<file path="src/rtl/r200_fwdtrack.sv">
// ---------------------------------------------------------------------------
// r200_fwdtrack
//
// Forwarding and load-use hazard tracker for the r200 pipeline. A shift
// register of STAGES entries records the destination of every instruction in
// flight past decode (entry 1 = EX ... entry STAGES = WB). For each of NRD
// decode source operands the youngest matching producer is selected and its
// result (ALU or load data) is driven as the resolved operand; otherwise the
// register-file value passes through. Decode is held while a selected load
// producer has not yet reached LOAD_STAGE.
//
// Optional feature macro: R200_FWDTRACK_STATS_EN
//   defined   -> 32-bit saturating stall-cycle counter on stall_cnt
//   undefined -> no counter register, stall_cnt tied to zero
//
// Ports:
//   clk         in   rising-edge clock
//   rst         in   asynchronous active-low reset
//   id_valid    in   ID holds a real instruction
//   id_rd       in   ID destination register
//   id_regwr    in   ID instruction writes rd
//   id_isload   in   ID instruction is a load
//   id_rs       in   NRD x 5-bit source register addresses (port p at [5p +: 5])
//   id_rs_used  in   per-port "operand actually read"
//   rf_data     in   NRD x XLEN register-file read data
//   st_alu      in   STAGES x XLEN ALU result, stage k in slice k-1
//   st_ld       in   STAGES x XLEN load data, stage k in slice k-1
//   flush       in   squash the ID instruction
//   op_out      out  NRD x XLEN resolved operands
//   fwd_sel     out  NRD x CW source select (0 = register file, k = stage k)
//   stall_out   out  hold IF/ID this cycle
//   stall_cnt   out  saturating count of stall cycles
// ---------------------------------------------------------------------------
module r200_fwdtrack #(
   parameter  int STAGES     = 3,
   parameter  int NRD        = 2,
   parameter  int XLEN       = 32,
   parameter  int LOAD_STAGE = 2,
   localparam int CW         = $clog2(STAGES + 1)
) (
   input  logic                   clk,
   input  logic                   rst,
   input  logic                   id_valid,
   input  logic [4:0]             id_rd,
   input  logic                   id_regwr,
   input  logic                   id_isload,
   input  logic [NRD*5-1:0]       id_rs,
   input  logic [NRD-1:0]         id_rs_used,
   input  logic [NRD*XLEN-1:0]    rf_data,
   input  logic [STAGES*XLEN-1:0] st_alu,
   input  logic [STAGES*XLEN-1:0] st_ld,
   input  logic                   flush,
   output logic [NRD*XLEN-1:0]    op_out,
   output logic [NRD*CW-1:0]      fwd_sel,
   output logic                   stall_out,
   output logic [31:0]            stall_cnt
);

   typedef struct packed {
      logic       valid;
      logic [4:0] rd;
      logic       regwr;
      logic       isload;
   } entry_t;

   entry_t ent [1:STAGES];
   logic   hazard;

   // An in-flight entry can supply operand rs only if it really writes a
   // non-zero register and the operand is actually consumed.
   function automatic logic hits(input entry_t e, input logic [4:0] rs, input logic used);
      return e.valid & e.regwr & (e.rd != 5'd0) & (e.rd == rs) & used;
   endfunction

   // -------------------------------------------------------------------------
   // Operand selection and hazard detection
   // -------------------------------------------------------------------------
   always_comb begin
      logic port_hz;
      // NOTE: every output of this block gets a default before any branch,
      // so no path leaves a variable unassigned and no latch is inferred.
      hazard  = 1'b0;
      port_hz = 1'b0;
      fwd_sel = '0;
      op_out  = rf_data;
      for (int p = 0; p < NRD; p++) begin
         port_hz = 1'b0;
         // Scan oldest to youngest; the last hit is the lowest stage, so the
         // youngest producer overrides any older one.
         for (int k = STAGES; k >= 1; k--) begin
            if (hits(ent[k], id_rs[5*p +: 5], id_rs_used[p])) begin
               fwd_sel[CW*p +: CW]  = CW'(k);
               op_out[XLEN*p +: XLEN] = ent[k].isload ? st_ld[XLEN*(k-1) +: XLEN]
                                                      : st_alu[XLEN*(k-1) +: XLEN];
               port_hz = ent[k].isload && (k < LOAD_STAGE);
            end
         end
         hazard = hazard | port_hz;
      end
      hazard = hazard & id_valid;
   end

   // A flushed ID instruction is discarded anyway, so holding it is pointless.
   assign stall_out = hazard & ~flush;

   // -------------------------------------------------------------------------
   // In-flight tracking shift register
   // -------------------------------------------------------------------------
   always_ff @(posedge clk or negedge rst) begin
      if (!rst) begin
         // NOTE: the entries are reset (unlike a data RAM) because their valid
         // bits gate forwarding and stalls straight out of reset.
         for (int k = 1; k <= STAGES; k++) ent[k] <= '0;
      end else begin
         // NOTE: non-blocking assignments make every stage sample the old
         // value of its neighbour, independent of statement order.
         if (stall_out || flush || !id_valid)
            ent[1] <= '0;
         else
            ent[1] <= entry_t'{1'b1, id_rd, id_regwr, id_isload};
         for (int k = 2; k <= STAGES; k++) ent[k] <= ent[k-1];
      end
   end

   // -------------------------------------------------------------------------
   // Stall statistics
   // -------------------------------------------------------------------------
`ifdef R200_FWDTRACK_STATS_EN
   logic [31:0] stall_cnt_q;

   always_ff @(posedge clk or negedge rst) begin
      if (!rst)
         stall_cnt_q <= '0;
      else if (stall_out && (stall_cnt_q != 32'hFFFF_FFFF))
         stall_cnt_q <= stall_cnt_q + 32'd1;
   end

   assign stall_cnt = stall_cnt_q;
`else
   assign stall_cnt = 32'h0;
`endif

endmodule

</file>
<file path="config.mk">
export PLATFORM = ihp-sg13g2
export DESIGN_NAME = r200_fwdtrack
export DESIGN_NICKNAME = d
export VERILOG_FILES = /design/src/rtl/r200_fwdtrack.sv
export SDC_FILE = /design/constraint.sdc
export NUM_CORES = 1
export LEC_CHECK = 0
export BUFFER_PORTS_ARGS = -buffer_cell sg13g2_buf_2
export CAP_MARGIN = 40
export CORE_AREA = 18 18 121 200
export CTS_CLUSTER_DIAMETER = 150
export DETAILED_ROUTE_END_ITERATION = 10
export DIE_AREA = 0 0 139 218
export PLACE_DENSITY = 0.95
export SLEW_MARGIN = 25
export SYNTH_ARGS = -nofsm -noshare
export SYNTH_HDL_FRONTEND = slang
export SYNTH_SLANG_ARGS = --single-unit
</file>
<file path="constraint.sdc">
create_clock -name clk -period 2.4 [get_ports clk]
set_clock_uncertainty 0.1 [all_clocks]
set_input_delay 0.48 -clock clk [delete_from_list [all_inputs] [get_ports clk]]
set_output_delay 0.48 -clock clk [all_outputs]
set_load 0.05 [all_outputs]
</file>
# Word-level counts from Yosys, hierarchy flattened
# Index checks and enable logic that the tools add are counted.
# classes
n_eq_ne	6
mux	18
bitwise	22
reduce_logical	6
# op_table
operator	n
32-bit two-way mux	9
5-bit equality test	6
1-bit AND	20
5-bit nonzero test	3
2-bit two-way mux	6
8-bit two-way mux	1
1-bit logical OR	2
1-bit two-way mux	2
1-bit logical NOT	1
1-bit NOT	1
1-bit bitwise OR	1
# totals
register_bits	24
inputBits	279
output_inout_bits	101
word_cells	64

# Logic depth before layout (Yosys ltp)
# Gate-level depths: netlist of run 1.
# logic_depth
depth_word	11
ltp_mapped	8
ltp_nobuf	5

# Least setup slack after synthesis of run 1
# No wires, ideal clock.
# synth_timing
path_type	input-to-output
from	input port id_rs[8]
to	output port op_out[62]
t_arrival_ns	1.560
required_ns	1.820
setup_slack_ns	0.260
path_stages	7
n_path_buf	2
path_cell_list	xor2_1 -> nor4_2 -> and4_1 -> buf_4 -> buf_8 -> nor3_1 -> o21ai_1
# synth_via
elab_chain_cells	6
elab_cells_between_ends	12
classes_between	eq/ne (3); mux (3); bitwise (6)
# synth_lines
item	line	text
from (decl)	47	input logic [NRD*5-1:0] id_rs,
5-bit equality test	72	return e.valid & e.regwr & (e.rd != 5'd0) & (e.rd == rs) & used;
1-bit AND (2 in series)	72	
32-bit two-way mux (2 in series)	91	if (hits(ent[k], id_rs[5*p +: 5], id_rs_used[p])) begin
32-bit two-way mux *	91	
to (decl)	53	output logic [NRD*XLEN-1:0] op_out,
# Every way passes the cells marked *; elsewhere a longest branch is shown, timed or not.

# Worst setup path in the final report of run 1
# layout_timing
from	input port id_rs[1]
to	output port op_out[17]
# The elaborated chain is that of the path after synthesis.

==> results.cfg, run 1 <==
[yosys]
avgSynthCellArea_um2 = 12.63
ys.flop_type = dfrbpq_1
synthTopCellsByCount = a21oi_1 (137), and3_1 (71), inv_1 (68), o21ai_1 (68), mux2_1 (64)
synth_xor_area_share_pct = 4.420
synthCells = 728
synth_top_area_cell = a21oi_1
yosysWarnings = 1
synth_compound_gate_area_share_pct = 32.24
yosysMostFrequentCell = a21oi_1
yosys-top-cells-area = a21oi_1 (14%), dfrbpq_1 (13%), mux2_1 (13%)
synth_cell_types = 28
netlist_area_um2 = 9197
yosysSeqAreaShare_pct = 12.79
synth_top_cell_area_share_pct = 13.52
yosys_register_bits = 24
synthMuxAreaShare_pct = 12.63
yosys.area_share.simple_pct = 17.52
synth_comb_area_leader = compound AO/OA/AOI/OAI gates

[clocking]
clock_sinks = 24
root_buffer = buf_8
clkSlewWorstSetupHoldPaths_ps = 30
cts_hold_buf = 0
cts_htree_levels = 2
numCtsBuffers = 5
clock_latency_ps = 150
cts_tree = done
cts_buffer_depth = 2

[worst_setup_path]
arrival_ps = 1770
crit_slowest_cell = a221oi_1
crit_type = in2out
worst-path-max-fanout = 8
worst-path-buf-inv = 5
startpoint_type = input port
critPathMaxStageDelay_ps = 210
end_kind = output port
worstPathRequired_ps = 1820
critPathTopFamily = buffers and inverters
crit_chain = buf_2, or2_1, a221oi_1, buf_4, buf_2, buf_1, and3_1, o21ai_1, a22oi_1, buf_4

[grt]
antenna_found_initial = 0
use_metal3_pct = 19.95
grt.busiest_layer = Metal2
overflow = 0
metal2_usage_pct = 41.22
grt_pass1_wl_um = 49380
grt_pass1_vias = 6404
grt_use_metal4_pct = 0.6252
track_usage_pct = 14.78
grt_max_degree = 9

[place]
placed_area_um2 = 12230
dp_hpwl_um = 30410
io_buffers = 347
gp_congestion = 0.6173

[job]
max-cap-violations = 0

[sta]
fanout_violations = 0
worst_slew_pin_slew_ps = 296.1
finalHoldViolations = 0
drv_slew = 0
finalCritPeriodShare_pct = 97.97
setup_violations = 0
holdWs_ps = 106.6
fmax_ghz = 0.4253
period_needed_ps = 2351
slew_headroom_pct = 88.19
tns_ps = 0
rsz0062_at_grt = true

[floorplanning]
dieArea_um2 = 30300
tap_cells = 0
std_cell_rows = 47
die_h_um = 218
die_w_um = 139
core-area_um2 = 18250
ioPinCount = 380
initial_core_util_pct = 50.40

[cells_and_area]
final_core_util_pct = 68.46
fin_nets = 1420
diodes = 0
largest_reg_flops = 24
drive_above_1_share_pct = 38.45
area_growth_pct = 35.85
fillCellCount = 948
top_regs = ent x24
final_cell_area_um2 = 12490
regMostFlops = ent

[pwr]
cellLeakagePower_nw = 449.5
ir_worst_vdd_v = 0.002985
powerDensity_nw_per_um2 = 117.2

[drt]
via_count = 7248
vias_per_cell = 6.363
drt-wirelength-per-cell_um = 30.51
first_iter_violations = 599
drc = 0
finalWirelength_um = 34750
dr.pass1.iters = 4
ant_nets = 0

[min_path]
hold_path_class = reg2reg

[run_status]
status = complete, no violations
power breakdown:
group          switching, mW  internal [mW]  total, mW
combinational          0.365          0.276      0.641
clock                 0.0967          0.154      0.251
sequential            0.0134          0.559      0.572
total                  0.475          0.989       1.46
final timing paths:
kind                              startpoint                end  depth (start not counted)  slack [ps]
setup / recovery                    id_rs[1]         op_out[17]                         10          50
hold / removal             ent[17]$_DFF_PN0_   ent[9]$_DFF_PN0_                          0         110
setup reg to reg           ent[20]$_DFF_PN0_  ent[16]$_DFF_PN0_                          8         740
hold reg to reg            ent[17]$_DFF_PN0_   ent[9]$_DFF_PN0_                          0         110
max in group asynchronous                rst  ent[11]$_DFF_PN0_                          3        1260
min in group asynchronous                rst   ent[2]$_DFF_PN0_                          1         430
layout by cell type, fill, tap and decap left out:
cell type / n
a221oi_1: 2
nand2_1: 7
a22oi_1: 63
nor2b_1: 34
buf_8: 14
nand3_1: 2
xnor2_1: 4
inv_1: 68
or2_1: 2
and3_1: 71
nor4_2: 8
nor4_1: 1
dfrbpq_1: 24
buf_1: 90
nand2b_1: 1
tielo: 32
and4_2: 4
o21ai_1: 68
and2_1: 1
a21oi_2: 27
buf_2: 371
nor3_1: 1
nand4_1: 5
a21oi_1: 137
xor2_1: 24
mux2_1: 64
buf_4: 14
final cells by class:
type | count | area [um2] | area share [%]
timing repair buffer | 484 | 4434 | 35.49
multi-input combinational | 526 | 6164 | 49.33
sequential | 24 | 1176 | 9.410
inverter | 68 | 370.1 | 2.963
clock buffer | 5 | 117.9 | 0.9439
tie | 32 | 232.2 | 1.859
timing repair:
item	CTS	global route
hold endpoints to repair	0	0
setup endpoints to repair	8	43
gates resized for setup	1	25
pin swaps	1	5
gates cloned	0	0
setup buffers	0	5
logic make-up (layout without fill, tap and decap cells):
logic type / after synthesis / count (layout)
multiplexers: 64 / 64
AO/OA/AOI/OAI: 297 / 297
AND/OR/NAND/NOR: 137 / 137
flip-flops: 24 / 24
buffers and inverters: 177 / 557
XOR/XNOR: 28 / 28
other: 1 / 32
layer usage:
| layer | wire length [um] | part of all wire [%] |
|---|---|---|
| Metal2 | 17700 | 51 |
| Metal3 | 13610 | 39 |
| Metal4 | 3354 | 9.7 |
| Metal5 | 92 | 0.26 |
through the flow:
stage	std cells	worst slack, ps	power, mW
after global placement	1129	26.72	1.177
after CTS	1134	13.28	1.447
after global routing	1139	-50.17	1.521
final	1139	48.69	1.464
after detailed placement	1129	-21.02	1.196
after floorplan	759	260.1	0.9453
No activity file was read; power rests on OpenSTA's default activity.
==> run 2: changes to the inputs <==
--- a/config.mk
+++ b/config.mk
@@ -11,7 +11,7 @@
 export CTS_CLUSTER_DIAMETER = 150
 export DETAILED_ROUTE_END_ITERATION = 10
 export DIE_AREA = 0 0 139 218
-export PLACE_DENSITY = 0.95
+export PLACE_DENSITY_LB_ADDON = 0.12
 export SLEW_MARGIN = 25
 export SYNTH_ARGS = -nofsm -noshare
 export SYNTH_HDL_FRONTEND = slang
==> run 2 against run 1 <==
Global-route usage shrank 0.92 points. Hold slack lost 1.8 ps. Critical path depth is the same. First-iteration DRC count shrank 32%. Power shrank 1.5%. Worst setup slack gained 51 ps. Die area is the same. Non-clock buffer count shrank 5. Clock power shrank 2%.
==> results.cfg, run 2 (synthesized netlist as in run 1, its figures left out) <==
[drt]
drc = 0
ant_nets = 0
wl_metal4_um = 1757
wl_metal3_um = 14250
vias_per_cell = 5.778
first_iter_violations = 408
via_count = 6552
drt-wirelength-per-cell_um = 28.59
dr.pass1.iters = 5
finalWirelength_um = 32430
wl_metal2_um = 16420

[worst_setup_path]
arrival_ps = 1720
crit_type = in2out
end_kind = output port
worst-path-buf-inv = 5
critPathMaxStageDelay_ps = 190
critPathTopFamily = buffers and inverters
worst-path-max-fanout = 7
crit_slowest_cell = a221oi_1
startpoint_type = input port
crit_chain = buf_2, or2_1, a221oi_1, buf_4, buf_8, buf_2, and3_1, o21ai_1, a22oi_1, buf_8
crit_cells = 10
worstPathRequired_ps = 1820
reg2regPathDepth = 8

[sta]
setup_violations = 0
fmax_ghz = 0.4348
finalCritPeriodShare_pct = 95.83
tns_ps = 0
worst_slew_pin_slew_ps = 244.6
finalHoldViolations = 0
fanout_violations = 0
slew_headroom_pct = 90.25
drv_slew = 0
period_needed_ps = 2300
rsz0062_at_grt = false

[pwr]
ir_worst_vdd_v = 0.002193
power_mw = 1.442
powerDensity_nw_per_um2 = 115.6
cellLeakagePower_nw = 427.1

[floorplanning]
core-area_um2 = 18250
dieArea_um2 = 30300
die_h_um = 218
initial_core_util_pct = 50.40
tap_cells = 0
ioPinCount = 380
std_cell_rows = 47
die_w_um = 139

[clocking]
cts_buffer_depth = 2
clock_sinks = 24
clkSlewWorstSetupHoldPaths_ps = 30
clock_latency_ps = 140
cts_htree_levels = 2
numCtsBuffers = 5
root_buffer = buf_8
cts_tree = done

[run_status]
status = complete, no violations

[cells_and_area]
final_cell_mix = buf_2 (371), a21oi_1 (137), buf_1 (86)
largest_reg_flops = 24
top_regs = ent x24
fin_nets = 1415
regMostFlops = ent
area_growth_pct = 35.59
layout_commonest_cell = buf_2
drive_above_1_share_pct = 38.18
instances_no_fill = 1134
diodes = 0
final_cell_area_um2 = 12470

[job]
max-cap-violations = 0

[grt]
antenna_found_initial = 0
grt_pass1_wl_um = 46460
overflow = 0
grt_pass1_vias = 6329
grt_max_degree = 9
track_usage_pct = 13.86

[place]
gp_congestion = 0.6195
io_buffers = 347
dp.cells = 1127
placed_area_um2 = 12290
dp_hpwl_um = 28940

[min_path]
hold_path_class = reg2reg
hold_path_depth = 0
## run 2: changes by cell type in the layout (fill, tap and decap cells not counted)
cell / change
and4_1: +3
and4_2: -3
buf_8: +4
nor4_2: -1
nor4_1: +1
buf_1: -4
buf_4: -5
## run 2: cell type report
cell class,instances,area (um2)
sequential,24,1176
multi-input combinational,526,6147
tie,32,232.2
clock buffer,5,117.9
fill,1064,5779
inverter,68,370.1
timing repair buffer,479,4427
## run 2: per-stage QoR
step	utilization, %	hold slack [ps]	setup WS (ps)
finish	68.33	104.7	100.0
detailed placement	67.34	98.52	64.38
global route	68.33	119.4	1.669
floorplan	-	91.07	260.1
CTS	67.99	106.8	60.32
global placement	67.30	98.50	79.58
## run 2: power breakdown
group	switching [mW]	internal, mW
Clock	0.0912	0.153
Combinational	0.350	0.275
Sequential	0.0131	0.559
Total	0.454	0.987
## run 2: per-layer routing
metal / vias to the layer above / part of all wire, % / global-route usage (%)
Metal5: - / 0.0093 / 0
Metal2: 2952 / 51 / 35.42
Metal1: 3368 / - / -
Metal3: 230 / 44 / 21.04
Metal4: 2 / 5.4 / 0.7624
## run 2: worst paths after layout
check	from	end	slack (ps)
worst max-delay path	id_rs[9]	op_out[54]	100
min in group asynchronous	rst	ent[21]$_DFF_PN0_	440
worst max register to register	ent[20]$_DFF_PN0_	ent[19]$_DFF_PN0_	830
worst min-delay path	ent[9]$_DFF_PN0_	ent[1]$_DFF_PN0_	100
worst min register to register	ent[9]$_DFF_PN0_	ent[1]$_DFF_PN0_	100
max in group asynchronous	rst	ent[0]$_DFF_PN0_	1250
## run 2: repair_timing
| item | 4_1_cts | 5_1_grt |
|---|---|---|
| gates resized for setup | 0 | 13 |
| hold buffers | 0 | 0 |
| setup buffers | 0 | 2 |
| endpoints found under the hold margin | 0 | 0 |
| endpoints found under the setup margin | 0 | 13 |
==> run 3: changes to the inputs <==
--- a/config.mk
+++ b/config.mk
@@ -5,12 +5,13 @@
 export SDC_FILE = /design/constraint.sdc
 export NUM_CORES = 1
 export LEC_CHECK = 0
+export ABC_AREA = 1
 export BUFFER_PORTS_ARGS = -buffer_cell sg13g2_buf_2
-export CAP_MARGIN = 40
-export CORE_AREA = 18 18 121 200
+export CAP_MARGIN = 15
+export CORE_AREA = 18 18 126 209
 export CTS_CLUSTER_DIAMETER = 150
 export DETAILED_ROUTE_END_ITERATION = 10
-export DIE_AREA = 0 0 139 218
+export DIE_AREA = 0 0 144 227
 export PLACE_DENSITY_LB_ADDON = 0.12
 export SLEW_MARGIN = 25
 export SYNTH_ARGS = -nofsm -noshare
==> run 3 against run 2 <==
Hold slack improved by 2.7 ps. Die area rose by 7.9%. Sequential power rose by 0.7%. Design area up 4.2%. Combinational power hardly changed. Wire length is 10% higher. Global-route usage grew 0.20 points. Largest cell class unchanged. Largest power group unchanged.
==> results.cfg, run 3 <==
[floorplanning]
tap_cells = 0
ioPinCount = 380
die_h_um = 227
std_cell_rows = 50
initial_core_util_pct = 50.85
dieArea_um2 = 32690
die_w_um = 144
core-area_um2 = 20320

[sta]
drv_slew = 0
rsz0062_at_grt = false
slew_headroom_pct = 88.24
period_needed_ps = 2293
setup_violations = 0
finalCritPeriodShare_pct = 95.54
fmax_ghz = 0.4361
tns_ps = 0
worst_slew_pin_slew_ps = 294.9
finalHoldViolations = 0
fanout_violations = 0

[grt]
grt_pass1_wl_um = 50720
antenna_found_initial = 0
overflow = 0
grt_pass1_vias = 6861
track_usage_pct = 14.06
grt_max_degree = 9

[yosys]
ys.flop_type = dfrbpq_1
synthTopCellsByCount = nand2_1 (146), nand3_1 (141), nor2_1 (133), mux2_1 (63), nand3b_1 (62)
netlist_area_um2 = 10330
synthCells = 898
yosysWarnings = 1
avgSynthCellArea_um2 = 11.51
yosysSeqAreaShare_pct = 11.38
synth_cell_types = 30
synth_top_area_cell = nand3_1
yosys-top-cells-area = nand3_1 (12%), dfrbpq_1 (11%), mux2_1 (11%)
yosys_register_bits = 24
synth_top_cell_area_share_pct = 12.38
yosysMostFrequentCell = nand2_1

[run_status]
status = complete, no violations

[cells_and_area]
layout_commonest_cell = buf_2
regMostFlops = ent
diodes = 0
final_cell_mix = buf_2 (364), nand2_1 (146), nand3_1 (141)
fin_nets = 1564
fillCellCount = 1251
top_regs = ent x24
largest_reg_flops = 24
drive_above_1_share_pct = 33.13
area_growth_pct = 25.76

[drt]
finalWirelength_um = 35680
drt-wirelength-per-cell_um = 27.81
vias_per_cell = 5.675
drc = 0
ant_nets = 0
first_iter_violations = 460
via_count = 7281
dr.pass1.iters = 4

[worst_setup_path]
arrival_ps = 1710
reg2regPathDepth = 8
startpoint_type = input port
startpoint = id_rs[1]
worstPathRequired_ps = 1820
worst-path-max-fanout = 8
end_kind = output port
r2r-start = ent[19]$_DFF_PN0_
crit_type = in2out
reg2reg_to = ent[22]$_DFF_PN0_
rrSetupSlack_ps = 930

[job]
max-cap-violations = 0

[clocking]
cts_buffer_depth = 2
clkSlewWorstSetupHoldPaths_ps = 30
root_buffer = buf_8
clock_latency_ps = 140
cts_tree = done
clock_sinks = 24
cts_htree_levels = 2
numCtsBuffers = 5

[place]
dp_hpwl_um = 31580
io_buffers = 347
gp_congestion = 0.6309

[min_path]
min_from = ent[23]$_DFF_PN0_
hold_path_class = reg2reg
hold_path_depth = 0
hold_end = ent[15]$_DFF_PN0_

[pwr]
ir_worst_vdd_v = 0.003845
cellLeakagePower_nw = 517.2
power_mw = 1.453
powerDensity_nw_per_um2 = 111.8
==> run 3: cell types whose count changed after synthesis, moves of 16 or more <==
cell / before / now
nand3_1: 2 / 141
nand2b_1: 1 / 36
and3_1: 71 / 0
a21oi_2: 27 / 1
inv_1: 68 / 22
nor2_1: 0 / 133
nor2_2: 0 / 23
nand2_1: 7 / 146
nand2_2: 0 / 16
a22oi_1: 63 / 8
nand3b_1: 0 / 62
a21oi_1: 137 / 4
nor2b_1: 34 / 15
o21ai_1: 68 / 36
==> run 3: layout make-up <==
cell class	instances	area [um2]	share of cell area, %
repair buffers	466	4110	31.63
flip-flops and latches	24	1176	9.048
inverters	25	141.5	1.089
clock buffers	5	117.9	0.9076
tie cells	32	232.2	1.787
multi-input cells	731	7218	55.54
==> run 3: worst max path at each step <==
stage                             to
final                      op_out[4]
after global routing       op_out[6]
after CTS                 op_out[23]
after detailed placement  op_out[23]
after global placement    op_out[23]
after floorplan           op_out[63]
==> run 3: power by group <==
part	total (mW)	internal, mW	switching, mW
Combinational	0.625	0.277	0.348
Sequential	0.576	0.559	0.0173
Clock	0.252	0.154	0.0981
Total	1.45	0.989	0.463
==> run 3: worst max-delay path, stage by stage <==
cell	delay, ps
buf_2	100
xnor2_1	130
nand2_1	90
nor2_2	90
nand3_1	110
buf_2	170
buf_1	170
nand3b_1	80
nand3_1	90
nand2_1	50
buf_2	150
==> run 3: logic make-up after synthesis <==
family | share of synthesized area [%]
and+or+nand+nor | 49.69
buffers and inverters | 18.70
muxes | 11.06
AOI/OAI and AO/OA | 4.738
xor gates and xnor gates | 4.355
DFF | 11.38
other | 0.07024
==> run 3: repair_timing <==
| item | CTS | global route |
|---|---|---|
| hold buffers | 0 | 0 |
| endpoints found under the setup margin | 0 | 5 |
| gates resized for setup | 0 | 4 |
| setup buffers | 0 | 1 |
==> run 3: routing by layer <==
metal	track usage [%]	vias up	share of wire (%)	wire (um)
Metal3	21.17	235	43	15450
Metal2	37.13	3373	52	18510
Metal1	-	3673	-	-
Metal4	0.09977	0	4.8	1716
Metal5	0	-	0	0
==> run 3: metrics by stage <==
step                utilization [%]  hold slack, ps  setup slack (ps)  instances  area (um2)
finish                        63.95           107.4             107.0       1283       12990
global route                  63.95           112.2            0.9341       1283       12990
CTS                           63.84           109.2             100.7       1282       12970
detailed placement            63.26           97.45             106.7       1277       12860
global placement              63.26           95.72             103.9       1277       12860
floorplan                         -           91.07             353.1        929       10560
